## src/rtl/spi_port_pkg.sv

```systemverilog
// Shared constants for the SPI port: register map, STATUS/CTRL bit positions
// and the transfer sequencer state encoding.
package spi_port_pkg;

  localparam logic [1:0] ADDR_DATA   = 2'd0;
  localparam logic [1:0] ADDR_STATUS = 2'd1;
  localparam logic [1:0] ADDR_CTRL   = 2'd2;
  localparam logic [1:0] ADDR_COUNT  = 2'd3;

  localparam int ST_FULL  = 0;
  localparam int ST_EMPTY = 1;
  localparam int ST_BUSY  = 2;
  localparam int ST_OVF   = 3;
  localparam int ST_RXOVR = 4;

  localparam int CTRL_SS  = 0;
  localparam int CTRL_IRQ = 1;
  localparam int CTRL_W   = 2;

  typedef enum logic [2:0] {
    S_IDLE,
    S_LOAD,
    S_START,
    S_WAIT_HI,
    S_WAIT_LO,
    S_DONE
  } state_e;

endpackage

```

## src/rtl/spi_port_fifo.sv

```systemverilog
// Synchronous TX byte FIFO, FIFO_DEPTH x 8, with full/empty/occupancy.
// A push while full is dropped even if a pop happens in the same cycle.
module spi_port_fifo #(
  parameter int FIFO_DEPTH = 4
) (
  input  logic                          clk,
  input  logic                          rst,
  input  logic                          push,
  input  logic                          pop,
  input  logic [7:0]                    din,
  output logic [7:0]                    dout,
  output logic                          full,
  output logic                          empty,
  output logic [$clog2(FIFO_DEPTH):0]   count
);

  localparam int PTR_W = $clog2(FIFO_DEPTH);
  localparam int CNT_W = PTR_W + 1;

  logic [7:0]       mem_q [FIFO_DEPTH];
  logic [PTR_W-1:0] wr_ptr_q, wr_ptr_d;
  logic [PTR_W-1:0] rd_ptr_q, rd_ptr_d;
  logic [CNT_W-1:0] count_q, count_d;
  logic             do_push, do_pop;

  assign full    = (count_q == CNT_W'(FIFO_DEPTH));
  assign empty   = (count_q == '0);
  assign do_push = push & ~full;
  assign do_pop  = pop & ~empty;
  assign count   = count_q;
  assign dout    = mem_q[rd_ptr_q];

  // Power-of-two depth lets the pointers wrap by plain overflow.
  always_comb begin
    wr_ptr_d = wr_ptr_q;
    rd_ptr_d = rd_ptr_q;
    count_d  = count_q;
    if (do_push) wr_ptr_d = wr_ptr_q + PTR_W'(1);
    if (do_pop)  rd_ptr_d = rd_ptr_q + PTR_W'(1);
    case ({do_push, do_pop})
      2'b10:   count_d = count_q + CNT_W'(1);
      2'b01:   count_d = count_q - CNT_W'(1);
      default: count_d = count_q;
    endcase
  end

  always_ff @(posedge clk) begin
    if (rst) begin
      wr_ptr_q <= '0;
      rd_ptr_q <= '0;
      count_q  <= '0;
    end else begin
      wr_ptr_q <= wr_ptr_d;
      rd_ptr_q <= rd_ptr_d;
      count_q  <= count_d;
    end
  end

  always_ff @(posedge clk) begin
    if (do_push) mem_q[wr_ptr_q] <= din;
  end

endmodule

```

## src/rtl/spi_port.sv

```systemverilog
// CPU-facing SPI port: TX FIFO, transfer sequencer for an external byte engine,
// RX holding register and DATA/STATUS/CTRL/COUNT registers. Optional irq: SPI_PORT_IRQ_EN.
module spi_port
  import spi_port_pkg::*;
#(
  parameter int FIFO_DEPTH = 4
) (
  input  logic       clk,
  input  logic       rst,
  input  logic       cs,
  input  logic       wr,
  input  logic       rd,
  input  logic [1:0] a,
  input  logic [7:0] din,
  output logic [7:0] dout,
  output logic       spi_start,
  output logic [7:0] spi_din,
  input  logic       spi_bsy,
  input  logic [7:0] spi_dout,
  output logic       sd_cs_n,
  output logic       irq
);

  localparam int CNT_W = $clog2(FIFO_DEPTH) + 1;

  state_e            state_q, state_d;
  logic [7:0]        spi_din_q, spi_din_d;
  logic [7:0]        rx_data_q, rx_data_d;
  logic              spi_start_q, spi_start_d;
  logic              rxv_q, rxv_d;
  logic              rxovr_q, rxovr_d;
  logic              ovf_q, ovf_d;
  logic [CTRL_W-1:0] ctrl_q, ctrl_d;

  logic              fifo_full, fifo_empty, fifo_pop;
  logic [7:0]        fifo_head;
  logic [CNT_W-1:0]  fifo_count;
  logic              wr_data, wr_ctrl, rd_data, rd_status, busy;
  logic [7:0]        status;

  assign wr_data   = cs & wr & (a == ADDR_DATA);
  assign wr_ctrl   = cs & wr & (a == ADDR_CTRL);
  assign rd_data   = cs & rd & (a == ADDR_DATA);
  assign rd_status = cs & rd & (a == ADDR_STATUS);
  assign fifo_pop  = (state_q == S_LOAD);
  assign busy      = (state_q != S_IDLE) | ~fifo_empty;

  spi_port_fifo #(
    .FIFO_DEPTH(FIFO_DEPTH)
  ) u_fifo (
    .clk   (clk),
    .rst   (rst),
    .push  (wr_data),
    .pop   (fifo_pop),
    .din   (din),
    .dout  (fifo_head),
    .full  (fifo_full),
    .empty (fifo_empty),
    .count (fifo_count)
  );

  // spi_start is registered off START so spi_din has settled a full clock
  // before the engine sees the start request.
  always_comb begin
    state_d     = state_q;
    spi_din_d   = spi_din_q;
    spi_start_d = 1'b0;
    rx_data_d   = rx_data_q;
    rxv_d       = rxv_q;
    rxovr_d     = rxovr_q;
    ovf_d       = ovf_q;
    ctrl_d      = ctrl_q;

    if (rd_data) rxv_d = 1'b0;
    if (rd_status) begin
      ovf_d   = 1'b0;
      rxovr_d = 1'b0;
    end
    if (wr_data && fifo_full) ovf_d = 1'b1;
    if (wr_ctrl) begin
      ctrl_d[CTRL_SS] = din[CTRL_SS];
`ifdef SPI_PORT_IRQ_EN
      ctrl_d[CTRL_IRQ] = din[CTRL_IRQ];
`endif
    end

    case (state_q)
      S_IDLE:    if (!fifo_empty) state_d = S_LOAD;
      S_LOAD: begin
        spi_din_d = fifo_head;
        state_d   = S_START;
      end
      S_START: begin
        spi_start_d = 1'b1;
        state_d     = S_WAIT_HI;
      end
      S_WAIT_HI: begin
        if (spi_bsy) state_d = S_WAIT_LO;
        else         spi_start_d = 1'b1;
      end
      S_WAIT_LO: begin
        if (!spi_bsy) begin
          rx_data_d = spi_dout;
          state_d   = S_DONE;
        end
      end
      S_DONE: begin
        // A DATA read landing in this cycle consumes the old byte, so no overrun.
        if (rxv_q && !rd_data) rxovr_d = 1'b1;
        rxv_d   = 1'b1;
        state_d = S_IDLE;
      end
      default:   state_d = S_IDLE;
    endcase
  end

  always_ff @(posedge clk) begin
    if (rst) begin
      state_q     <= S_IDLE;
      spi_din_q   <= '0;
      spi_start_q <= 1'b0;
      rx_data_q   <= '0;
      rxv_q       <= 1'b0;
      rxovr_q     <= 1'b0;
      ovf_q       <= 1'b0;
      ctrl_q      <= '0;
    end else begin
      state_q     <= state_d;
      spi_din_q   <= spi_din_d;
      spi_start_q <= spi_start_d;
      rx_data_q   <= rx_data_d;
      rxv_q       <= rxv_d;
      rxovr_q     <= rxovr_d;
      ovf_q       <= ovf_d;
      ctrl_q      <= ctrl_d;
    end
  end

  assign spi_start = spi_start_q;
  assign spi_din   = spi_din_q;
  assign sd_cs_n   = ~ctrl_q[CTRL_SS];

  always_comb begin
    status           = '0;
    status[ST_FULL]  = fifo_full;
    status[ST_EMPTY] = fifo_empty;
    status[ST_BUSY]  = busy;
    status[ST_OVF]   = ovf_q;
    status[ST_RXOVR] = rxovr_q;
  end

  always_comb begin
    dout = '0;
    case (a)
      ADDR_DATA:   dout = rx_data_q;
      ADDR_STATUS: dout = status;
      ADDR_CTRL:   dout = {{(8-CTRL_W){1'b0}}, ctrl_q};
      ADDR_COUNT:  dout = 8'(fifo_count);
      default:     dout = '0;
    endcase
  end

`ifdef SPI_PORT_IRQ_EN
  logic irq_q, irq_d;

  always_comb begin
    irq_d = ctrl_q[CTRL_IRQ] & (rxv_q | (fifo_empty & ~busy));
  end

  always_ff @(posedge clk) begin
    if (rst) irq_q <= 1'b0;
    else     irq_q <= irq_d;
  end

  assign irq = irq_q;
`else
  assign irq = 1'b0;
`endif

endmodule

```

## config.mk

```make
export PLATFORM = ihp-sg13g2
export DESIGN_NAME = spi_port
export DESIGN_NICKNAME = d
export VERILOG_FILES = /design/src/rtl/spi_port_pkg.sv /design/src/rtl/spi_port_fifo.sv /design/src/rtl/spi_port.sv
export SDC_FILE = /design/constraint.sdc
export NUM_CORES = 1
export LEC_CHECK = 0
export ABC_AREA = 1
export BUFFER_PORTS_ARGS = -buffer_cell sg13g2_buf_4
export CORE_ASPECT_RATIO = 1.25
export CORE_MARGIN = 30
export CORE_UTILIZATION = 55
export CTS_BUF_LIST = sg13g2_buf_16
export CTS_CLUSTER_DIAMETER = 100
export DETAILED_ROUTE_END_ITERATION = 7
export PLACE_DENSITY = 0.9
export SETUP_SLACK_MARGIN = 0.3
export SKIP_CTS_REPAIR_TIMING = 1
export SLEW_MARGIN = 30
export SYNTH_ARGS = -nofsm -noshare
export SYNTH_HDL_FRONTEND = slang
export SYNTH_SLANG_ARGS = --single-unit
```

## constraint.sdc

```tcl
create_clock -name clk -period 1.7 [get_ports clk]
set_input_delay 0.17 -clock clk [delete_from_list [all_inputs] [get_ports clk]]
set_output_delay 0.17 -clock clk [all_outputs]
set_load 0.02 [all_outputs]
```

==> Word-level counts from Yosys, hierarchy flattened <==
Memories as Yosys holds them, arrays and structs flattened. A register that Yosys moved wholly into a read port is not among the register bits.
Cells that the tools add are included.
{ "op_classes": {"add_sub_neg": 4, "n_eq_ne": 14, "muxes": 17, "bitwise_logic": 13, "reduce_logical": 12} }
{ "ops": {"columns": ["cell", "count"], "rows": [
  ["8-bit case mux with 4 select lines", 1],
  ["3-bit case mux with 5 select lines", 1],
  ["1-bit two-way mux", 10],
  ["3-bit equality test, second input constant", 3],
  ["3-bit two-way mux", 3],
  ["1-bit bitwise AND", 8],
  ["2-bit equality test, second input constant", 3],
  ["3-bit by 2-bit equality test with 1-bit output, second input constant", 2],
  ["3-bit zero test", 2],
  ["2-bit inequality test, second input constant", 3],
  ["3-bit case mux with 2 select lines", 1],
  ["2-bit nonzero test", 3],
  ["2-bit by 1-bit adder with 2-bit output, second input constant", 2],
  ["2-bit by 1-bit equality test with 1-bit output, second input constant", 2],
  ["1-bit inverter", 4],
  ["3-bit by 1-bit adder with 3-bit output, second input constant", 1],
  ["3-bit by 1-bit equality test with 1-bit output, second input constant", 1],
  ["3-bit AND reduction", 1],
  ["3-bit nonzero test", 1],
  ["3-bit by 1-bit subtractor with 3-bit output, second input constant", 1],
  ["1-bit logical AND", 2],
  ["2-bit zero test", 1],
  ["1-bit case mux with 2 select lines", 1],
  ["2-bit AND reduction", 1],
  ["other kinds (2)", 2]
]} }
{ "word_totals": {"register_bits": 23, "mem_bits_rw": 32, "input_bits": 24, "out_inout_bits": 19, "elab_cells": 71, "n_memories": 1} }
{ "mem_list": {"columns": ["name", "words", "width", "read_ports", "rd_ports_with_merged_regs", "wr", "line_no", "source"], "rows": [
  ["u_fifo.mem_q", 4, 8, 1, 1, 1, "spi_port_fifo.sv:20", "logic [7:0] mem_q [FIFO_DEPTH];"]
]} }

==> Logic depth before layout (Yosys ltp) <==
Gate-level depths: netlist (run 1).
{ "logic_depth": {"word_depth": 6, "depth_mapped": 9, "ltp_nobuf": 9} }

==> Cells and area by module <==
Synthesis (run 1) repeated with hierarchy kept, for this count alone.
{ "hier_totals": {"cells_unflattened": 369, "area_unflattened_um2": 5773.1} }
{ "by_module_without_submodules": {"columns": ["mod", "instances", "cells_per_inst", "area_each_um2", "seq_area_each_um2"], "rows": [
  ["spi_port_fifo", 1, 217, 3526.9, 2008.5],
  ["spi_port", 1, 152, 2246.2, 1175.7]
]} }

==> Least setup slack after synthesis (run 1) <==
Ideal clock, no wire load.
{ "synth_path": {"path_kind": "reg-to-reg", "startpoint": "reg u_fifo.count_q[2] (netlist: u_fifo.count[2])", "endpoint": "mem u_fifo.mem_q[2][5]", "setup_time_ps": 127, "arrival_ps": 864, "required_time_ps": 1573, "setup_slack_ps": 709, "stages_incl_launch_ff": 9, "n_path_buf": 2, "period_less_slack_ps": 991, "path_cell_list": "dfrbpq_1 inv_1 nor3_1 nor2_1 nand3_1 buf_2 buf_4 nand2_1 o21ai_1"} }
{ "synth_between": {"elab_chain_cells": 5} }
{ "synth_lines": {"columns": ["element", "line_no", "source"], "rows": [
  ["start, declared", "spi_port_fifo.sv:23", "logic [CNT_W-1:0] count_q, count_d;"],
  ["start signal, assigned", "spi_port_fifo.sv:55", "count_q <= count_d;"],
  ["3-bit equality test", "spi_port_fifo.sv:26", "assign full = (count_q == CNT_W'(FIFO_DEPTH));"],
  ["1-bit inverter", "spi_port_fifo.sv:28", "assign do_push = push & ~full;"],
  ["1-bit bitwise AND", "spi_port_fifo.sv:28", null],
  ["1-bit two-way mux", "spi_port_fifo.sv:60", "if (do_push) mem_q[wr_ptr_q] <= din;"],
  ["1-bit two-way mux (implied by the code)", "spi_port_fifo.sv:60", null],
  ["end, declared", "spi_port_fifo.sv:20", null]
]} }
No other way between the ends.

==> Worst setup path in the final report (run 1) <==
{ "layout_path": {"startpoint": "reg state_q[0]", "endpoint": "reg u_fifo.count_q[2] (netlist: u_fifo.count[2])"} }
{ "layout_between": {"elab_chain_cells": 4, "elab_cells_between_ends": 6, "classes_between": "3 x eq/ne; 1 x mux; 1 x bitwise; 1 x reduce/logical"} }
{ "layout_lines": {"columns": ["element", "line_no", "source"], "rows": [
  ["start, declared", "spi_port.sv:26", "state_e state_q, state_d;"],
  ["start signal, assigned", "spi_port.sv:128", "state_q <= state_d;"],
  ["3-bit by 1-bit equality test with 1-bit output *", "spi_port.sv:45", "assign fifo_pop = (state_q == S_LOAD);"],
  ["1-bit bitwise AND *", "spi_port_fifo.sv:29", "assign do_pop = pop & ~empty;"],
  ["2-bit by 1-bit equality test with 1-bit output / 2-bit equality test (equally long branches)", "spi_port_fifo.sv:40", "case ({do_push, do_pop})"],
  ["3-bit case mux with 2 select lines / 2-bit nonzero test (equally long branches)", null, null]
]} }
Every way passes the cells marked *; elsewhere a longest branch is shown, timed or not.
A chain may end at the register's enable or synchronous reset.

==> results of run 1 <==
-- metrics by stage --
step                worst slack [ps]  power [mW]  instances  instance area (sq um)  utilization [%]
floorplan                      708.9       2.724        410                   5978                -
global placement               450.5       2.956        456                   6566            67.09
detailed placement             379.5       2.986        456                   6566            67.09
CTS                            347.3       4.950        474                   7343            75.03
global route                   274.2       5.108        475                   7359            75.19
finish                         423.4       4.936        475                   7359            75.19
-- registers in the layout, indices dropped and copies added (netlist names), 2 cells and up --
name             count
rx_data_q            8
spi_din              8
state_q              3
u_fifo.count         3
u_fifo.mem_q        32
u_fifo.rd_ptr_q      2
u_fifo.wr_ptr_q      2
-- critical path, cell delays in order (launching register included) --
cell      delay [ps]
dfrbpq_1         230
inv_1            100
nor3_1           150
buf_2            170
buf_1            160
o21ai_1          120
nand3_1           80
nand2_1           50
nor2b_1           70
-- logic make-up (layout without fill, tap and decap cells) --
logic type      after synthesis  in the layout
buf+inv                      54            119
compound gates               98             98
flops                        63             63
xor+xnor                      1              1
other cells                   2             64
mux                           8              8
simple gates                122            122
-- metal layers --
layer   GRT usage, %  share of wire (%)  up-vias
Metal1             -                  -     1402
Metal5             0                  0        -
Metal2         16.09                 54     1236
Metal4        0.1440                4.0        0
Metal3         8.849                 42       80
-- how the worst max path moves through the flow --
stage,end,cells after the start,start
after detailed placement,u_fifo.mem_q[0][6],7,a[1]
final,u_fifo.count[2],8,state_q[0]
after floorplan,u_fifo.mem_q[2][5],8,u_fifo.count[2]
after global routing,u_fifo.count[2],8,state_q[0]
after CTS,u_fifo.count[2],8,state_q[0]
after global placement,u_fifo.mem_q[0][5],7,a[0]
-- power by group --
part           internal [mW]  switching [mW]
clock                   1.44           0.508
sequential              2.29          0.0851
combinational          0.264           0.353
total                   3.99           0.946
-- cell type report --
class	count	area (sq um)
Clock buffer	17	771.1
Sequential cell	63	3086
Multi-Input combinational cell	229	2063
Tie cell	64	464.5
Inverter	38	212.3
Clock inverter	1	5.443
Fill cell	444	2428
Timing Repair Buffer	63	756.6
-- synthesized netlist by cell type --
cell type,number
a21o_1,1
a21oi_1,32
a22oi_1,10
and2_1,1
and3_1,1
buf_1,9
buf_2,3
buf_4,3
buf_8,1
dfrbpq_1,63
inv_1,37
inv_4,1
mux2_1,8
nand2_1,57
nand2_2,3
nand2b_1,10
nand3_1,18
nand4_1,1
nor2_1,19
nor2_2,3
nor2b_1,1
nor3_1,8
o21ai_1,55
tiehi,1
tielo,1
xnor2_1,1
==> run_results.csv, run 1 <==
group,metric,value,unit
power,p_per_area,670.8,mW/mm^2
synthesis,yosys-top-cells-area,"dfrbpq_1 (56%), o21ai_1 (9.0%), nand2_1 (7.5%)",
clock_tree,root_buffer,"buf_16",
die,dieArea,0.02576,sq mm
clock_tree,clock_path_buffers,2,
clock_tree,htree_num_levels,4,
synthesis,synthMuxAreaShare,2.626,%
detailed_routing,routed_wl,10820,microns
sta,slew_headroom,89.58,%
sta,clock.fmax,0.7833,GHz
synthesis,yosysWarningCount,1,
critical_path,crit_required,1780,ps
detailed_routing,dr_wl_metal3,4501,microns
cells_and_area,drive_gt1_share,14.11,%
critical_path,reg2regPathDepth,8,
critical_path,cp_data_arrival_time,1360,ps
cells_and_area,layout.nets,500,
hold_path,min_path_type,"in2reg",
placement,gp_congestion,0.5188,
global_route,grt_pass1_wl,17240,microns
sta,finalSetupViolations,0,
die,ios,43,
synthesis,synth_comb_area_leader,"simple AND/OR/NAND/NOR gates",
synthesis,syn_avg_cell_area,15.89,sq um
cells_and_area,n_antenna_cell,0,
global_route,grt_pass1_vias,2743,
cells_and_area,syn_to_final_growth,33.11,%
die,core,0.009787,sq mm
synthesis,synth_top_area_share,55.83,%
synthesis,synth_compound_gate_area_share,16.47,%
synthesis,yosys.area_share.simple,17.82,%
detailed_routing,drt_iter0_markers,151,
synthesis,yosysSeqAreaShare,55.83,%
sta,hold_violations,0,
power,irDropWorstVdd,11990,uV
critical_path,rrSetupSlack,420,ps
hold_path,holdPathStages,2,
die,die_h,172.1,microns
die,fp.dieW,149.7,microns
synthesis,synthCells,348,
placement,hpwlAfterDp,8323,microns
flow_run,maxCapViolations,0,
sta,worstMarginPinSlew,261.3,ps
detailed_routing,drtAntennaViolNets,0,
die,num_rows,29,
hold_path,hold_end,"rxovr_q",
detailed_routing,drc,0,
power,p_leak,202.8,nW
sta,period_needed,1277,ps
critical_path,start_kind,"flop",
die,taps,0,
detailed_routing,drt-metal2-wl,5878,microns
detailed_routing,post_drt_wl_per_cell,22.77,microns
global_route,grt_usage,6.058,%
sta,drv_fanout,1,
sta,finalSetupTns,0,ps
detailed_routing,viasPerCell,5.722,
critical_path,reg2reg_to,"u_fifo.count[2]",
outcome,violations,"fanout limit",
detailed_routing,via_count,2718,
die,start_util,56.49,%
global_route,antenna_found_initial,0,
detailed_routing,metal4WireLength,437,microns
global_route,grt_max_degree,17,
clock_tree,cts_made_buffers,17,
sta,hold_slack,114.6,ps
clock_tree,cts_tree,"done",
clock_tree,clk_pin_slew_worst_paths,20,ps
synthesis,synth-seq-cells,63,
global_route,grt_overflow,0,
critical_path,cp-end-kind,"flop",
critical_path,r2r_start,"state_q[0]",
placement,io_buffer_count,41,
hold_path,worstHoldStart,"rst",
cells_and_area,final_cell_mix,"dfrbpq_1 (63), tiehi (63), nand2_1 (57)",
sta,finalClockSkew,7.808,ps
synthesis,syn_area,0.005528,sq mm
sta,slew_violations,0,
clock_tree,cts_sinks,63,
outcome,status,"complete, but fails checks",
sta,grt_setup_unrepaired,"yes",
synthesis,yosys.area.top_type,"dfrbpq_1",
sta,finalCritPeriodShare,75.09,%
detailed_routing,dr.pass1.iters,4,
critical_path,critPathKind,"reg2reg",
synthesis,ys_types,26,
critical_path,worstPathMaxFanout,7,
synthesis,synth_xor_area_share,0.2626,%
clock_tree,clock_latency,210,ps
No activity file was read; power rests on OpenSTA's default activity.
==> run 2: changes to the inputs <==
CORE_UTILIZATION = 52   (was 55)
PLACE_DENSITY = 0.89   (was 0.9)
clock period = 1.15 ns   (was 1.7 ns; I/O delays follow)
==> run 2 against run 1 <==
The run still ends with fanout limit unresolved. Non-clock buffer count grew 48. Clock-buffer cell count stayed put. Sequential power up 49%. Combinational power rose by 100%. Cell area increased by 11%. Sequential share of layout area is 3.9 points lower. Clock skew grew 6.7 ps. Routed wire length up 33%. Register-to-register slack worse by 370 ps. Worst setup slack got worse by 370 ps. Die area grew 3.6%.
==> run_results.csv, run 2 (same netlist as run 1, synthesis figures left out) <==
group,metric,value,unit
critical_path,start_kind,"flop",
sta,slew_headroom,91.89,%
placement,io_buffer_count,41,
global_route,grt_pass1_wl,17780,microns
sta,grt_setup_unrepaired,"yes",
cells_and_area,final_util,78.39,%
global_route,grt_usage,5.901,%
die,taps,0,
cells_and_area,final_cell_mix,"tiehi (63), dfrbpq_1 (57), o21ai_1 (55)",
power,irDropWorstVdd,17030,uV
critical_path,crit_top_cell,"nand2_2",
sta,finalCritPeriodShare,95.32,%
global_route,antenna_found_initial,0,
sta,clock.fmax,0.9123,GHz
critical_path,cp_data_arrival_time,1170,ps
die,core,0.01040,sq mm
die,ios,43,
critical_path,slowest_stage,"dfrbpq_2",
sta,slew_violations,0,
detailed_routing,drc,0,
sta,finalSetupViolations,0,
die,num_rows,30,
detailed_routing,post_drt_wl_per_cell,26.84,microns
clock_tree,clk_pin_slew_worst_paths,30,ps
critical_path,worstPathMaxFanout,8,
power,p_leak,223.2,nW
cells_and_area,drive_gt1_share,24.21,%
flow_run,maxCapViolations,0,
clock_tree,htree_num_levels,4,
sta,period_needed,1096,ps
detailed_routing,drtAntennaViolNets,0,
critical_path,critPathKind,"reg2reg",
critical_path,path_buf_inv,2,
clock_tree,root_buffer,"buf_16",
critical_path,cp_slowest_stage_delay,210,ps
sta,finalClockSkew,14.46,ps
global_route,grt_max_degree,17,
cells_and_area,largest-register,"u_fifo.mem_q",
cells_and_area,layout.nets,548,
global_route,grt_pass1_vias,2742,
clock_tree,clock_path_buffers,2,
detailed_routing,metal4WireLength,1804,microns
detailed_routing,dr_wl_metal3,5327,microns
global_route,grt_overflow,0,
outcome,violations,"fanout limit",
cells_and_area,syn_to_final_growth,47.42,%
die,dieArea,0.02668,sq mm
detailed_routing,via_count,3246,
cells_and_area,n_antenna_cell,0,
die,fp.dieW,152.2,microns
detailed_routing,routed_wl,14410,microns
global_route,busiest_layer,"Metal2",
cells_and_area,largest_reg_flops,32,
clock_tree,cts_made_buffers,17,
detailed_routing,viasPerCell,6.045,
sta,worstMarginPinSlew,203.3,ps
detailed_routing,dr.pass1.iters,4,
clock_tree,clock_latency,220,ps
critical_path,crit_required,1220,ps
sta,drv_fanout,1,
outcome,status,"complete, but fails checks",
die,start_util,53.18,%
clock_tree,cts_sinks,63,
sta,hold_violations,0,
cells_and_area,layout_commonest_cell,"tiehi",
critical_path,cp_top_family,"simple AND/OR/NAND/NOR gates",
power,p_per_area,961.1,mW/mm^2
placement,gp_congestion,0.5267,
clock_tree,cts_tree,"done",
detailed_routing,drt-metal2-wl,7261,microns
placement,hpwlAfterDp,8372,microns
critical_path,crit_chain,"buf_2 > nand2_2 > nand2_2 > nor2_2 > nand2_2 > buf_8 > o21ai_1",
cells_and_area,stdcell_count,537,
global_route,metal2_usage,16.39,%
global_route,gr-usage-metal4,0,%
hold_path,min_path_type,"in2reg",
placement,post-place-cells,464,
detailed_routing,drt_iter0_markers,228,
die,die_h,175.3,microns
global_route,grtUsagemetal3,8.214,%
critical_path,cp-end-kind,"flop",
placement,place_area,0.006657,sq mm
cells_and_area,finish.instance_area,0.008150,sq mm
run 2: changes by cell type in the layout (fill, tap and decap cells not counted), moves of 9 or more:
| cell | change |
|---|---|
| buf_1 | +20 |
| buf_2 | +12 |
| buf_8 | +11 |
| inv_1 | +9 |
| nand2_1 | -13 |
| nand2_2 | +13 |
run 2: report_power, final:
group          internal [mW]  total (mW)  switching [mW]
logic                  0.593        1.25           0.662
registers               3.39        3.53           0.145
clock network           2.17        3.05           0.879
run 2: cell type report:
class                           count  area (sq um)
Inverter                           38         228.6
Tie cell                           64         464.5
Fill cell                         360          2246
Clock inverter                     15         81.65
Sequential cell                    63          3097
Clock buffer                       17         771.1
Multi-Input combinational cell    229          2165
Timing Repair Buffer              111          1343
run 2: layer usage:
layer   up-vias  part of all wire, %
Metal1     1517                    -
Metal2     1492                   50
Metal3      232                   37
Metal4        5                   13
Metal5        -                 0.12
run 2: worst paths after layout:
path	slack (ps)	startpoint	to	depth (start not counted)
hold reg to reg	280	u_fifo.mem_q[3][5]	u_fifo.mem_q[3][5]	2
setup / recovery	50	u_fifo.count[2]	u_fifo.mem_q[1][0]	7
hold / removal	60	rst	rxv_q	2
setup reg to reg	50	u_fifo.count[2]	u_fifo.mem_q[1][0]	7
run 2: through the flow:
step / hold WS, ps / worst slack, ps / power (mW) / setup TNS (ps)
floorplan: 173.7 / 233.7 / 4.070 / 0
global placement: 273.2 / 64.99 / 4.412 / 0
detailed placement: 278.8 / 14.59 / 4.450 / 0
CTS: 49.09 / -124.9 / 7.480 / -124.9
global route: 50.61 / 22.08 / 8.054 / 0
finish: 64.04 / 53.82 / 7.833 / 0
==> run 3: changes to the inputs <==
ABC_AREA = 0   (was 1)
==> run 3 against run 2 <==
The run still ends with fanout limit unresolved. Final cell count down 23%. Worst hold slack improved by 4.3 ps. Critical path depth is 1 lower. Sequential power is 11% lower. Cell area fell by 2.6%. Global-route usage fell by 0.32 points. Worst setup slack better by 17 ps. Synthesized area shrank 0.46%. Core utilization decreased by 2.1 points. First-iteration DRC count down 12%. Critical path type unchanged. Synthesized cell count fell by 22%. Clock-buffer cell count did not move.
==> run_results.csv, run 3 <==
group,metric,value,unit
sta,grt_setup_unrepaired,"yes",
critical_path,cp_data_arrival_time,1160,ps
critical_path,cp_top_family,"simple AND/OR/NAND/NOR gates",
critical_path,cp-end-kind,"flop",
synthesis,synth.top_cells.by_count,"dfrbpq_1 (63), nand2_1 (42), mux2_1 (34)",
die,num_rows,30,
synthesis,syn_avg_cell_area,20.31,sq um
placement,hpwlAfterDp,7534,microns
global_route,grt_max_degree,17,
global_route,grt_pass1_wl,16470,microns
hold_path,holdPathStages,3,
synthesis,synth_top_area_share,56.08,%
detailed_routing,post_drt_wl_per_cell,30.09,microns
cells_and_area,layout_commonest_cell,"tiehi",
global_route,antenna_found_initial,0,
power,irDropWorstVdd,5673,uV
critical_path,crit_chain,"nor2b_2 > and2_2 > buf_8 > nand3b_1 > xor2_1 > nor2_1",
sta,finalClockSkew,17.67,ps
die,start_util,52.93,%
placement,place_area,0.006612,sq mm
placement,gp_congestion,0.4852,
sta,hold_violations,0,
detailed_routing,routed_wl,12520,microns
hold_path,worstHoldStart,"spi_dout[2]",
clock_tree,root_buffer,"buf_16",
cells_and_area,syn_to_final_growth,44.21,%
power,p_leak,232.3,nW
synthesis,synthCells,271,
synthesis,synth.most_common_cell,"dfrbpq_1",
clock_tree,cts_made_buffers,17,
outcome,violations,"fanout limit",
critical_path,worstPathMaxFanout,5,
outcome,status,"complete, but fails checks",
cells_and_area,drive_gt1_share,31.73,%
sta,period_needed,1079,ps
die,ios,43,
hold_path,hold_end,"rx_data_q[2]",
detailed_routing,drc,0,
synthesis,yosys-top-cells-area,"dfrbpq_1 (56%), mux2_1 (11%), mux4_1 (6.2%)",
sta,finalCritPeriodShare,93.85,%
sta,worstMarginPinSlew,260.1,ps
clock_tree,clock_latency,220,ps
clock_tree,cts_tree,"done",
synthesis,yosysSeqAreaShare,56.08,%
die,dieArea,0.02660,sq mm
die,die_h,175.0,microns
sta,slew_headroom,89.63,%
detailed_routing,dr.pass1.iters,4,
critical_path,slowest_stage,"dfrbpq_2",
detailed_routing,viasPerCell,6.137,
critical_path,cp_slowest_stage_delay,190,ps
synthesis,syn_area,0.005503,sq mm
detailed_routing,via_count,2553,
critical_path,crit_required,1230,ps
detailed_routing,drt_iter0_markers,201,
sta,drv_fanout,1,
sta,slew_violations,0,
cells_and_area,finish.instance_area,0.007936,sq mm
critical_path,crit_cells,6,
flow_run,maxCapViolations,0,
power,p_per_area,802.2,mW/mm^2
cells_and_area,n_antenna_cell,0,
critical_path,critPathKind,"reg2reg",
global_route,grt_overflow,0,
cells_and_area,final_cell_mix,"tiehi (63), dfrbpq_1 (55), buf_4 (42)",
cells_and_area,largest_reg_flops,32,
synthesis,yosys.area.top_type,"dfrbpq_1",
cells_and_area,largest-register,"u_fifo.mem_q",
cells_and_area,layout.nets,441,
sta,finalSetupViolations,0,
critical_path,reg2reg_to,"u_fifo.rd_ptr_q[1]",
critical_path,reg2regPathDepth,6,
die,taps,0,
critical_path,rrSetupSlack,70,ps
critical_path,r2r_start,"state_q[0]",
die,fp.dieW,152.0,microns
detailed_routing,drtAntennaViolNets,0,
sta,hold_slack,68.37,ps
critical_path,start_kind,"flop",
hold_path,min_path_type,"in2reg",
clock_tree,cts_sinks,63,
global_route,grt_usage,5.585,%
critical_path,path_buf_inv,1,
synthesis,yosysWarningCount,1,
synthesis,ys_types,33,
die,core,0.01040,sq mm
clock_tree,clock_path_buffers,2,
sta,clock.fmax,0.9265,GHz
cells_and_area,fill_cells,381,
global_route,grt_pass1_vias,2367,
clock_tree,clk_pin_slew_worst_paths,20,ps
placement,io_buffer_count,41,
synthesis,synth-seq-cells,63,
synthesis,yosys_most_used_dff,"dfrbpq_1",
clock_tree,htree_num_levels,4,
==> run 3: cell types whose count changed after synthesis, sizes merged, moves of 6 or more <==
cell and change:
o21ai -51, inv -30, mux2 +26, nand2 -17, nand3 -12, mux4 +9, nand2b -8, nor2 -7
a22oi -6, nor3 -6
==> run 3: cell type report <==
class                   instances  area (sq um)  area share, %
multi-input cells             179          2377          29.95
clock inverters                 1         5.443        0.06859
flip-flops and latches         63          3101          39.07
tie cells                      64         464.5          5.853
repair buffers                 84          1161          14.63
inverters                       8         56.25         0.7087
clock buffers                  17         771.1          9.717
==> run 3: metal layers <==
layer	global-route usage (%)	wire length, microns	vias up
Metal3	7.133	4324	108
Metal2	16.19	7431	1210
Metal4	0.1526	763	0
Metal5	0	0	-
Metal1	-	-	1235
==> run 3: power by group <==
part / internal [mW] / switching (mW) / total (mW)
Combinational: 0.171 / 0.136 / 0.307
Sequential: 3.10 / 0.0357 / 3.13
Clock: 2.13 / 0.799 / 2.93
Total: 5.40 / 0.971 / 6.37
==> run 3: worst max-delay path by stage <==
| stage | startpoint | end | slack (ps) |
|---|---|---|---|
| after global routing | state_q[0] | u_fifo.rd_ptr_q[1] | 40 |
| final | state_q[0] | u_fifo.rd_ptr_q[1] | 70 |
| after detailed placement | a[1] | u_fifo.count[0] | 60 |
| after global placement | a[1] | u_fifo.mem_q[1][3] | 110 |
| after floorplan | a[1] | u_fifo.mem_q[0][0] | 100 |
| after CTS | state_q[0] | dout[2] | -50 |
==> run 3: stage by stage <==
stage	power [mW]	setup TNS, ps	worst slack, ps	util (%)	std cells
floorplan	3.316	0	99.83	-	333
global placement	3.403	0	111.6	63.60	377
detailed placement	3.413	0	59.82	63.60	377
CTS	6.339	-50.44	-48.17	71.06	395
global route	6.518	0	40.42	76.34	416
finish	6.367	0	70.67	76.34	416
==> run 3: worst reg2reg max path: stages (launching register included) <==
cell and delay (ps):
dfrbpq_2 190, nor2b_2 130, and2_2 180, buf_8 100, nand3b_1 120, xor2_1 130
nor2_1 90
==> run 3: logic make-up after synthesis <==
| logic type | Yosys count | synth area share (%) |
|---|---|---|
| simple gates | 96 | 15.10 |
| flops | 63 | 56.08 |
| mux | 43 | 17.44 |
| compound gates | 38 | 6.658 |
| buf+inv | 27 | 3.924 |
| xor+xnor | 2 | 0.5275 |
| other cells | 2 | 0.2638 |
